$ cat config.mk
export PLATFORM = asap7
export DESIGN_NAME = baccarat_controller
export DESIGN_NICKNAME = d
export VERILOG_FILES = /design/src/rtl/baccarat_pkg.sv /design/src/rtl/banker_draw_rule.sv /design/src/rtl/baccarat_controller.sv
export SDC_FILE = /design/constraint.sdc
export NUM_CORES = 1
export LEC_CHECK = 0
export BUFFER_PORTS_ARGS = -buffer_cell BUFx2_ASAP7_75t_R
export CAP_MARGIN = 20
export CORE_MARGIN = 2
export CORE_UTILIZATION = 50
export CORNER = BC
export CTS_BUF_LIST = BUFx16f_ASAP7_75t_R
export CTS_CLUSTER_SIZE = 8
export DETAILED_ROUTE_END_ITERATION = 12
export GPL_ROUTABILITY_DRIVEN = 0
export PLACE_DENSITY = 0.87
export SLEW_MARGIN = 10
export SYNTH_ARGS = -nofsm -noshare
export SYNTH_HDL_FRONTEND = slang
export SYNTH_SLANG_ARGS = --single-unit
$ cat constraint.sdc
# times in ps, capacitances in fF
create_clock -name slow_clock -period 180 [get_ports slow_clock]
set_input_delay 36 -clock slow_clock [delete_from_list [all_inputs] [get_ports slow_clock]]
set_output_delay 36 -clock slow_clock [all_outputs]
set_load 2 [all_outputs]
$ cat src/rtl/baccarat_pkg.sv
// ============================================================================
// baccarat_pkg : round-state encoding and scoring thresholds for baccarat.
// Rev 1.0
// ============================================================================
`default_nettype none

package baccarat_pkg;

  typedef enum logic [3:0] {
    IDLE  = 4'd0,
    P1    = 4'd1,
    D1    = 4'd2,
    P2    = 4'd3,
    D2    = 4'd4,
    CHK   = 4'd5,
    P3    = 4'd6,
    BCHK  = 4'd7,
    D3    = 4'd8,
    SCORE = 4'd9,
    DONE  = 4'd10
  } state_e;

  localparam logic [3:0] NATURAL_MIN      = 4'd8;
  localparam logic [3:0] PLAYER_STAND_MIN = 4'd6;
  localparam logic [3:0] DEALER_STAND     = 4'd7;

endpackage

`default_nettype wire

$ cat src/rtl/banker_draw_rule.sv
// ============================================================================
// banker_draw_rule : banker third-card decision after the player has drawn.
// Rev 1.0
// ============================================================================
`default_nettype none

module banker_draw_rule
  import baccarat_pkg::*;
(
  input  logic [3:0] dscore,
  input  logic [3:0] pcard3,
  output logic       draw
);

  always_comb begin
    draw = 1'b0;
    if (dscore < 4'd3) begin
      draw = 1'b1;
    end else if (dscore >= DEALER_STAND) begin
      draw = 1'b0;
    end else begin
      case (dscore)
        4'd3:    draw = (pcard3 != 4'd8);
        4'd4:    draw = (pcard3 >= 4'd2) && (pcard3 <= 4'd7);
        4'd5:    draw = (pcard3 >= 4'd4) && (pcard3 <= 4'd7);
        4'd6:    draw = (pcard3 >= 4'd6) && (pcard3 <= 4'd7);
        default: draw = 1'b0;
      endcase
    end
  end

endmodule

`default_nettype wire

$ cat src/rtl/baccarat_controller.sv
// ============================================================================
// baccarat_controller : round FSM issuing card-load strobes and win lights.
// Optional AUTO_RESTART_EN: restart the round after HOLD_CYCLES in DONE.
// Rev 1.0
// ============================================================================
`default_nettype none

module baccarat_controller
  import baccarat_pkg::*;
#(
  parameter int unsigned HOLD_CYCLES = 8
) (
  input  logic       slow_clock,
  input  logic       reset,
  input  logic [3:0] pscore_in,
  input  logic [3:0] dscore_in,
  input  logic [3:0] pcard3_in,
  output logic       load_pcard1,
  output logic       load_pcard2,
  output logic       load_pcard3,
  output logic       load_dcard1,
  output logic       load_dcard2,
  output logic       load_dcard3,
  output logic       player_win_light,
  output logic       dealer_win_light,
  output logic       round_done
);

  state_e state_q, state_d;
  logic   player_win_q, player_win_d;
  logic   dealer_win_q, dealer_win_d;
  logic   banker_draw;

  if (HOLD_CYCLES < 1 || HOLD_CYCLES > 255) begin : g_hold_range_check
    $error("HOLD_CYCLES must lie in 1..255");
  end

  banker_draw_rule u_banker_draw_rule (
    .dscore (dscore_in),
    .pcard3 (pcard3_in),
    .draw   (banker_draw)
  );

`ifdef AUTO_RESTART_EN
  localparam logic [7:0] HOLD_LAST = 8'(HOLD_CYCLES - 1);
  logic [7:0] hold_cnt_q, hold_cnt_d;

  always_comb begin
    hold_cnt_d = (state_q == DONE) ? hold_cnt_q + 8'd1 : 8'd0;
  end

  always_ff @(posedge slow_clock or posedge reset) begin
    if (reset) hold_cnt_q <= 8'd0;
    else       hold_cnt_q <= hold_cnt_d;
  end
`endif

  always_comb begin
    state_d      = state_q;
    player_win_d = player_win_q;
    dealer_win_d = dealer_win_q;
    case (state_q)
      IDLE: state_d = P1;
      P1:   state_d = D1;
      D1:   state_d = P2;
      P2:   state_d = D2;
      D2:   state_d = CHK;
      // Out-of-range scores (10..15) fall into the natural branch.
      CHK: begin
        if (pscore_in >= NATURAL_MIN || dscore_in >= NATURAL_MIN) state_d = SCORE;
        else if (pscore_in < PLAYER_STAND_MIN)                    state_d = P3;
        else if (dscore_in < PLAYER_STAND_MIN)                    state_d = D3;
        else                                                      state_d = SCORE;
      end
      P3:   state_d = BCHK;
      BCHK: state_d = banker_draw ? D3 : SCORE;
      D3:   state_d = SCORE;
      SCORE: begin
        player_win_d = (pscore_in >= dscore_in);
        dealer_win_d = (dscore_in >= pscore_in);
        state_d      = DONE;
      end
      DONE: begin
`ifdef AUTO_RESTART_EN
        if (hold_cnt_q == HOLD_LAST) begin
          state_d      = P1;
          player_win_d = 1'b0;
          dealer_win_d = 1'b0;
        end
`endif
      end
      default: state_d = IDLE;
    endcase
  end

  always_ff @(posedge slow_clock or posedge reset) begin
    if (reset) begin
      state_q      <= IDLE;
      player_win_q <= 1'b0;
      dealer_win_q <= 1'b0;
    end else begin
      state_q      <= state_d;
      player_win_q <= player_win_d;
      dealer_win_q <= dealer_win_d;
    end
  end

  assign load_pcard1      = (state_q == P1);
  assign load_dcard1      = (state_q == D1);
  assign load_pcard2      = (state_q == P2);
  assign load_dcard2      = (state_q == D2);
  assign load_pcard3      = (state_q == P3);
  assign load_dcard3      = (state_q == D3);
  assign round_done       = (state_q == DONE);
  assign player_win_light = player_win_q;
  assign dealer_win_light = dealer_win_q;

endmodule

`default_nettype wire

==> results of run 1 <==
[routing by layer]
metal  GRT usage (%)  vias up
M7                 0        -
M6                 0        0
M5             2.449        0
M4             1.874       14
M3             8.345       54
M2             6.857      433
M1                 -      329
[power breakdown]
part	total, uW	switching [uW]	internal (uW)
sequential	112	26.3	85.5
combinational	303	141	162
clock	183	31.5	151
[worst paths after layout]
path / endpoint / depth (start not counted) / start / slack (ps)
setup / recovery: load_pcard1 / 3 / state_q[3] / 1
hold / removal: state_q[2] / 2 / reset / 16
setup reg to reg: player_win_light / 5 / state_q[3] / 17
hold reg to reg: dealer_win_light / 1 / dealer_win_light / 39
max in group asynchronous: dealer_win_light / 2 / reset / 154
min in group slow_clock: dealer_win_light / 3 / pscore_in[3] / 33
[state kept, by name, summed over array words and instances (netlist names)]
signal / cells
state_q: 4
player_win_light: 1
dealer_win_light: 1
[placed cells by master (no fill, tap or decap), types with 2 or more instances in the layout]
master / netlist / routed
OA21x2: 2 / 2
NAND2x1: 2 / 2
AO221x1: 3 / 3
NOR2x1: 2 / 2
BUFx3: 1 / 9
INVx1: 10 / 10
BUFx16f: 0 / 3
OR2x2: 3 / 3
AND4x2: 2 / 2
AND4x1: 3 / 3
BUFx2: 2 / 20
TIEHIx1: 1 / 6
AND3x1: 6 / 6
DFFASRHQNx1: 6 / 6
INVx2: 3 / 3
XNOR2x2: 3 / 3
OA211x2: 4 / 4
AO21x1: 9 / 9
AND2x2: 5 / 4
[cell type report]
cell class	instances	area, um2
Multi-Input combinational cell	52	5.599
Tap cell	30	0.8748
Tie cell	6	0.2624
Timing Repair Buffer	29	2.245
Fill cell	90	3.907
Clock buffer	3	0.9623
Sequential cell	6	2.274
Inverter	14	0.7144
[cell families (layout without fill, tap and decap cells)]
| logic type | Yosys count | after routing | share of synthesized area [%] |
|---|---|---|---|
| other | 1 | 6 | 0.4886 |
| buffers and inverters | 18 | 46 | 12.21 |
| XOR/XNOR | 3 | 3 | 5.375 |
| flip-flops | 6 | 6 | 25.41 |
| AO/OA/AOI/OAI | 23 | 23 | 29.15 |
| AND/OR/NAND/NOR | 26 | 26 | 27.36 |
[worst reg2reg max path, delay by kind of cell (launching register included)]
kind / cells / stage delay, ps
simple gates: 1 / 30
flops: 1 / 54
compound gates: 2 / 35
buf+inv: 2 / 40
[timing repair]
action                                  in CTS  in global routing
gates resized for setup                      0                  3
hold buffers                                 0                  0
endpoints found under the setup margin       6                  4
setup buffers                                1                  2
[per-stage QoR]
step                      utilization (%)  TNS, ps
final                               76.80        0
after global routing                76.80   -1.633
after CTS                           75.24        0
after detailed placement            69.00        0
after global placement              69.00        0
after floorplan                         -        0
==> impl_results.md, run 1 <==
* Status: complete, no violations
* Num rows at 15
* Detail Route Antenna Nets at 0
* Top Family by Delay on Critical Path: flip-flops
* Ports at 23
* CTS H-tree depth at 1
* Synth Flop Type: DFFASRHQNx1
* Via density per instance at 5.929
* Drt initial violations at 33
* Worst setup SP type: register
* M3 wire length at 109 um
* CTS max path bufs at 2
* PnR worst setup slack at 1.301 ps
* Dpl ws at 20.12 ps
* Num Clock Sinks at 6
* Drt total wl at 219 um
* Drt first pass iters at 3
* Placed Area at 11.62 um2
* Vias after detailed routing at 830
* Synth warnings at 1
* Period minus WS final at 178.7 ps
* Placed Instances at 134
* Most used cell, CP: BUFx3
* Antenna cells at 0
* FFs w/ async S/R, synth at 100.0%
* Synth unique cells at 28
* Pins Over Slew Limit at 0
* Top Layer Used: M5
* Final Non-Filler Cells at 140
* Synthesis-to-finish area growth at 44.46%
* Arrival time worst endpoint at 143 ps
* Crit path cell chain: BUFx3 -> AND4x2 -> BUFx3
* Clock root buffer master: BUFx16f
* Period Utilization, post-route at 99.28%
* Total gr overflow at 0
* Top-area cell type share of the netlist area at 25.41%
* WP data required at 144 ps
* Post-route DRC violation count at 0
* Worst Tran Pin Value at 41.97 ps
* Clock slew at reported path FFs at 5 ps
* Final setup violation count at 0
* Pin count of the biggest net entering global routing at 11
* CTS Buf Count at 3
* Slowest-stage cell, CP: DFFASRHQNx1
* Design Power at 597.2 uW
* Fin nets at 126
* Max-slew headroom at 86.89%
* Clk Latency, worst-skew pair at 26 ps
* RSZ-0062 raised after global routing: true
* Port Buf Inserts at 22
* Max Cap Viol at 0
* Crit-path max cell delay at 54 ps
* Post-route design area at 12.93 um2
* Routed M2 length at 69 um
* Netlist Area Pre-Place at 8.952 um2
* Wire length of the first global-routing pass at 345 um
* Post-DP HPWL at 178.4 um
* Vias in the first global route at 755
* Power Density at 46,180 mW/mm2
* Synth cell count leaders: INVx1 (10), AO21x1 (9), AND3x1 (6), DFFASRHQNx1 (6), AND2x2 (5)
* Register bit total from synthesis at 6
* Lkg Pwr at 0.007509 uW
* Gate Count Post-Synth at 77
* Die width at 8.231 um
* Worst Path Class, Setup: reg -> out
* Synth area leader: DFFASRHQNx1
* Sequential area share after synthesis at 25.41%
* IR drop worst, VDD at 15,870 uV
* CTS tree: done
* Die height at 8.231 um
* Total GRT Usage at 4.002%
* Class of the worst hold path: in -> async
* Syn_area_per_cell at 0.1163 um2
* WL/cell at 1.564 um
* Buf/Inv on CP at 2
* Area contributors post-synth: DFFASRHQNx1 (25%), AO21x1 (8.8%), AND3x1 (5.9%)
* Crit Path Max Fanout at 6
* Critical Path End Type: output pin
* Hold slack at 16.44 ps
* Die area at 67.75 um2
* Final hold vios at 0
* M4 wire length at 27 um
* Fmax at 5.596 GHz
* Share of layout cells above drive strength 1 at 52.73%
* Initial Util at 53.16%
* Most common cell in the synthesized netlist: INVx1
* Layout Skew at 0.6601 ps
* Core Region at 16.84 um2
(Power assumes the default switching activity.)
==> run 2: changes to the inputs <==
ABC_AREA = 1   (was not set)
CORE_UTILIZATION = 51   (was 50)
PLACE_DENSITY = 0.88   (was 0.87)
==> run 2 against run 1 <==
Effect of this change:
- sequential power decreased by 7%
- sequential share of layout area decreased by 1.7 points
- maximum frequency up 1.4%
- worst hold slack improved by 0.82 ps
- combinational power is 18% higher
- synthesized cell count increased by 5.2%
- critical path type unchanged
==> impl_results.md, run 2 <==
* Crit path cell chain: BUFx3 -> BUFx3 -> AND3x1 -> BUFx3
* Register bit total from synthesis at 6 (unchanged)
* Max Cap Viol at 0 (unchanged)
* Worst Path Class, Setup: reg -> out
* FFs w/ async S/R, synth at 100.0% (unchanged)
* Die width at 8.343 um (+1.4%)
* Gate Count Post-Synth at 81 (+5.2%)
* Syn_area_per_cell at 0.1188 um2 (+2.2%)
* Class of the worst hold path: in -> async
* Antenna cells at 0 (unchanged)
* Post-route DRC violation count at 0 (unchanged)
* Filler instances at 85 (-5.6%)
* Netlist Area Pre-Place at 9.623 um2 (+7.5%)
* Most used cell, CP: BUFx3
* Critical Path End Type: output pin
* Final setup violation count at 0 (unchanged)
* PnR worst setup slack at 3.791 ps (+2.490 ps)
* Share of layout cells above drive strength 1 at 50.41% (-2.3 points)
* Ports at 23 (unchanged)
* CTS tree: done
* Crit-path max cell delay at 47 ps (-7 ps)
* WL/cell at 1.562 um (-0.14%)
* CTS H-tree depth at 1 (unchanged)
* Most common cell in the synthesized netlist: INVx1
* Top-area cell type share of the netlist area at 23.64% (-1.8 points)
* Area contributors post-synth: DFFASRHQNx1 (24%), AOI21x1 (9.7%), NAND2x1 (7.3%)
* Post-route design area at 14.36 um2 (+11%)
* Drt first pass iters at 2 (-1)
* CTS max path bufs at 2 (unchanged)
* Top Family by Delay on Critical Path: buffers and inverters
* Via density per instance at 5.281 (-11%)
* Period Utilization, post-route at 97.89% (-1.4 points)
* Clock slew at reported path FFs at 5 ps (about the same)
* Pin count of the biggest net entering global routing at 7 (-4)
* Status: complete, no violations
* Period minus WS final at 176.2 ps (-2.490 ps)
* Max-slew headroom at 87.32% (+0.44 points)
* Dpl ws at 21.48 ps (+1.358 ps)
* Synth cell count leaders: INVx1 (11), AOI21x1 (8), NAND2x1 (8), NOR2x1 (8), DFFASRHQNx1 (6)
* Sequential area share after synthesis at 23.64% (-1.8 points)
* Multi-input logic area at 6.197 um2 (+11%)
* Pins Over Slew Limit at 0 (unchanged)
* CTS Buf Count at 3 (unchanged)
* Crit Path Max Fanout at 2 (-4)
* Total gr overflow at 0 (unchanged)
* Synth area leader: DFFASRHQNx1
* Port Buf Inserts at 22 (unchanged)
* Power Density at 45,000 mW/mm2 (-2.5%)
* Core Region at 17.28 um2 (+2.6%)
* Vias after detailed routing at 808 (-2.7%)
* Buf/Inv on CP at 3 (+1)
* Placed Area at 12.20 um2 (+5.0%)
* Worst setup SP type: register
* Layout Skew at 0.7975 ps (+0.1374 ps)
* Lkg Pwr at 0.008769 uW (+17%)
* Synth unique cells at 26 (-7.1%)
* Design Power at 646.3 uW (+8.2%)
* Initial Util at 55.70% (+2.5 points)
* Setup tns final at 0 ps (unchanged)
* WP data required at 144 ps (about the same)
* Detail Route Antenna Nets at 0 (unchanged)
* Die area at 69.61 um2 (+2.7%)
* Arrival time worst endpoint at 140 ps (-2 ps)
* Drt total wl at 239 um (+9.1%)
* Most common cell after layout, fill and taps aside: BUFx2
* Drt initial violations at 10 (-70%)
* Slowest-stage cell, CP: DFFASRHQNx1
* IR drop worst, VDD at 18,060 uV (+14%)
* Clk Latency, worst-skew pair at 26 ps (about the same)
* Vias in the first global route at 816 (+8.1%)
* Post-DP HPWL at 175.7 um (-1.5%)
* Most frequent cells in the layout: BUFx2 (20), BUFx3 (15), INVx1 (11)
* Final hold vios at 0 (unchanged)
* Num rows at 15 (unchanged)
* Wire length of the first global-routing pass at 380 um (+10%)
* Die height at 8.343 um (+1.4%)
* Fin nets at 139 (+10%)
* Hold_buf cts at 0 (unchanged)
* Clock root buffer master: BUFx16f
* Total GRT Usage at 4.319% (+0.32 points)
* Synth Flop Type: DFFASRHQNx1
* Synth warnings at 1 (unchanged)
* Worst Tran Pin Value at 40.56 ps (-1.403 ps)
* Max reg flops at 4 (unchanged)
* Synthesis-to-finish area growth at 49.24%
* Num Clock Sinks at 6 (unchanged)
* Fmax at 5.675 GHz (+1.4%)
* Largest Register: state_q
* Sequential Area at 2.274 um2 (unchanged)
[run 2: cell types whose count changed after synthesis, moves of 3 or more]
cell	change
AND4x1	-3
NOR2x2	+3
AO21x1	-6
OA211x2	-4
AOI21x1	+8
NOR2x1	+6
AO221x1	-3
NAND2x1	+6
OAI21x1	+3
[run 2: final cells by class]
class | instances | area share, %
inverter | 16 | 6.091
sequential | 6 | 15.84
multi-input combinational | 56 | 43.15
tie | 6 | 1.827
timing repair buffer | 36 | 20.30
tap | 30 | 6.091
clock buffer | 3 | 6.701
[run 2: per-layer routing]
layer	global-route usage, %	vias to the layer above	wire, um
M5	2.712	0	14
M7	0	-	0
M1	-	332	-
M6	0	0	0
M3	8.067	45	115
M4	1.726	14	20
M2	8.666	417	88
[run 2: cell families after synthesis]
logic type | Yosys count | share of synthesized area (%)
buffers and inverters | 18 | 12.12
AO/OA/AOI/OAI | 18 | 21.21
flip-flops | 6 | 23.64
XOR/XNOR | 2 | 3.333
AND/OR/NAND/NOR | 35 | 37.88
other | 1 | 0.4545
adder cells (fa/ha/maj) | 1 | 1.364
[run 2: per-stage QoR]
step	hold slack, ps	util, %	std cells
after global placement	39.69	70.63	138
after global routing	17.51	83.12	153
final	17.27	83.12	153
after detailed placement	40.11	70.63	138
after floorplan	33.62	-	86
after CTS	16.97	80.08	148
[run 2: path summary, 6_finish.rpt]
| kind | slack (ps) | endpoint | depth (start not counted) | start |
|---|---|---|---|---|
| setup reg to reg | 22 | player_win_light | 8 | state_q[3] |
| hold reg to reg | 41 | dealer_win_light | 1 | dealer_win_light |
| hold / removal | 17 | player_win_light | 2 | reset |
| min in group slow_clock | 36 | state_q[0] | 5 | pcard3_in[3] |
| setup / recovery | 4 | load_dcard2 | 4 | state_q[1] |
| max in group asynchronous | 153 | state_q[3] | 2 | reset |
[run 2: power breakdown]
group / leakage (uW) / internal, uW / total, uW / switching (uW)
sequential: 0.000689 / 83.8 / 104 / 20.0
clock: 0.000978 / 151 / 183 / 31.9
combinational: 0.00710 / 175 / 359 / 184
[run 2: repair_timing]
item	4_1_cts	5_1_grt
endpoints found under the setup margin	6	5
pin swaps	0	1
setup buffers	7	5
resized for setup	0	3
==> run 3: changes to the inputs <==
GPL_TIMING_DRIVEN = 0   (was not set)
PLACE_DENSITY = 0.83   (was 0.88)
==> run 3 against run 2 <==
Effect of this change:
- the flow now finishes with violations (setup timing)
- register-to-register slack got worse by 6 ps
- sequential share of layout area increased by 0.16 points
- first-iteration DRC count increased by 20%
- maximum frequency decreased by 2.4%
- clock-buffer cell count unchanged
- via count decreased by 3.3%
- critical endpoint is now load_dcard1
- largest power group unchanged
==> impl_results.md, run 3 (synthesized netlist as in run 2, its figures left out) <==
* Status: finished, violations left
* Failing checks: setup timing
* Slowest-stage cell, CP: DFFASRHQNx1
* Lkg Pwr at 0.008648 uW (-1.4%)
* Max reg flops at 4 (unchanged)
* Pin count of the biggest net entering global routing at 8 (+1)
* M3 wire length at 99 um (-14%)
* Power Density at 44,670 mW/mm2 (-0.73%)
* Antenna cells at 0 (unchanged)
* R2r setup slk at 15 ps (-6 ps)
* Max Cap Viol at 0 (unchanged)
* Largest Register: state_q
* Most used cell, CP: BUFx3
* Worst path depth at 4 (unchanged)
* Crit. Startpoint: state_q[1]
* CTS tree: done
* Core Region at 17.28 um2 (unchanged)
* Detail Route Antenna Nets at 0 (unchanged)
* Critical R2R Capture: player_win_light
* Clk Latency, worst-skew pair at 26 ps (about the same)
* Filler instances at 89 (+4.7%)
* Num rows at 15 (unchanged)
* Total GRT Usage at 3.866% (-0.45 points)
* Vias in the first global route at 771 (-5.5%)
* Worst Path Class, Setup: reg -> out
* Die width at 8.343 um (unchanged)
* Ports at 23 (unchanged)
* Clock slew at reported path FFs at 5 ps (about the same)
* Arrival time worst endpoint at 145 ps (+4 ps)
* Synthesis-to-finish area growth at 47.72%
* RR Startpoint: state_q[0]
* Worst setup SP type: register
* Initial Util at 55.70% (unchanged)
* R2R depth at 9 (+1)
* Drt initial violations at 12 (+2)
* Critical Path End: load_dcard1
* Die area at 69.61 um2 (unchanged)
* Routed M2 length at 72 um (-18%)
* Share of layout cells above drive strength 1 at 49.17% (-1.2 points)
* Period Utilization, post-route at 100.3% (+2.4 points)
* PnR worst setup slack at -0.5086 ps (-4.299 ps)
* IR drop worst, VDD at 22,280 uV (+23%)
* Class of the worst hold path: in -> async
* Final setup violation count at 1 (+1)
* Crit path cell chain: BUFx3 -> NOR2x2 -> AND3x1 -> BUFx3
* WL/cell at 1.400 um (-10%)
* Most frequent cells in the layout: BUFx2 (21), INVx1 (11), BUFx3 (9)
* CTS Buf Count at 3 (unchanged)
* Most common cell after layout, fill and taps aside: BUFx2
* Crit Path Max Fanout at 4 (+2)
* Drt total wl at 210 um (-12%)
* Top Family by Delay on Critical Path: flip-flops
* CTS H-tree depth at 1 (unchanged)
* Num Clock Sinks at 6 (unchanged)
* RSZ-0062 raised after global routing: true
* M4 wire length at 15 um (-25%)
* Crit-path max cell delay at 53 ps (+6 ps)
* Fin nets at 136 (-2.2%)
* Critical Path End Type: output pin
* Period minus WS final at 180.5 ps (+4.299 ps)
* Dpl ws at 20.56 ps (-0.9159 ps)
* Drt first pass iters at 2 (unchanged)
* Layout Skew at 0.9028 ps (+0.1053 ps)
* Post-route design area at 14.22 um2 (-1.0%)
* Fmax at 5.540 GHz (-2.4%)
* Worst Tran Pin Value at 41.23 ps (+0.6700 ps)
* Buf/Inv on CP at 2 (-1)
* Placed Area at 12.32 um2 (+0.96%)
* Via density per instance at 5.207 (-1.4%)
* Post-route DRC violation count at 0 (unchanged)
* Vias after detailed routing at 781 (-3.3%)
* Port Buf Inserts at 22 (unchanged)
* Total gr overflow at 0 (unchanged)
* Wire length of the first global-routing pass at 341 um (-10%)
* Hold_buf cts at 0 (unchanged)
* CTS max path bufs at 2 (unchanged)
* Max-slew headroom at 87.11% (-0.21 points)
* WP data required at 144 ps (about the same)
* Clock root buffer master: BUFx16f
* Post-DP HPWL at 174.3 um (-0.80%)
* Die height at 8.343 um (unchanged)
* Hold slack at 16.14 ps (-1.130 ps)
* Pins Over Slew Limit at 0 (unchanged)
* Final hold vios at 0 (unchanged)
[run 3: changes by cell type in the layout (fill, tap and decap cells not counted), sizes merged]
| cell | delta |
|---|---|
| BUF | -3 |
[run 3: how the worst min path moves through the flow]
stage	from	endpoint	slack, ps	depth (start not counted)
global route	reset	state_q[3]	17	2
finish	reset	dealer_win_light	16	2
global placement	dealer_win_light	dealer_win_light	40	1
detailed placement	dealer_win_light	dealer_win_light	40	1
floorplan	reset	dealer_win_light	34	1
CTS	reset	dealer_win_light	16	2
[run 3: final cells by class]
cell class                 instances  area [um2]  area share (%)
clock buffer                       3      0.9623           6.769
sequential                         6       2.274           16.00
tap                               30      0.8748           6.154
multi-input combinational         56       6.197           43.59
buffer                             2      0.2916           2.051
inverter                          16      0.8894           6.256
tie                                6      0.2624           1.846
timing repair buffer              31       2.464           17.33
[run 3: timing repair]
| item | CTS | global route |
|---|---|---|
| endpoints found under the setup margin | 6 | 5 |
| setup buffers | 4 | 5 |
| resized for setup | 0 | 3 |
| pin swaps | 1 | 1 |
[run 3: metrics by stage]
step                util, %  TNS (ps)  std cells  power (uW)
CTS                   79.24    -1.342        145       599.7
finish                82.28   -0.5086        150       635.0
detailed placement    71.31         0        138       389.5
floorplan                 -         0         86       331.9
global placement      71.31         0        138       384.8
global route          82.28    -3.417        150       653.6
[run 3: metal layers]
metal  share of wire, %  GRT usage [%]  up-vias
M7                    0              0        -
M6                    0              0        0
M5                   10          3.436        0
M4                  7.1          1.250       16
M3                   47          7.210       34
M2                   34          7.154      405
M1                    -              -      326
[run 3: report_power, final]
part | internal [uW] | leakage [uW] | total (uW) | switching, uW
sequential | 83.8 | 0.000689 | 104 | 19.9
combinational | 168 | 0.00698 | 350 | 182
clock | 151 | 0.000978 | 181 | 30.3
total | 403 | 0.00865 | 635 | 232
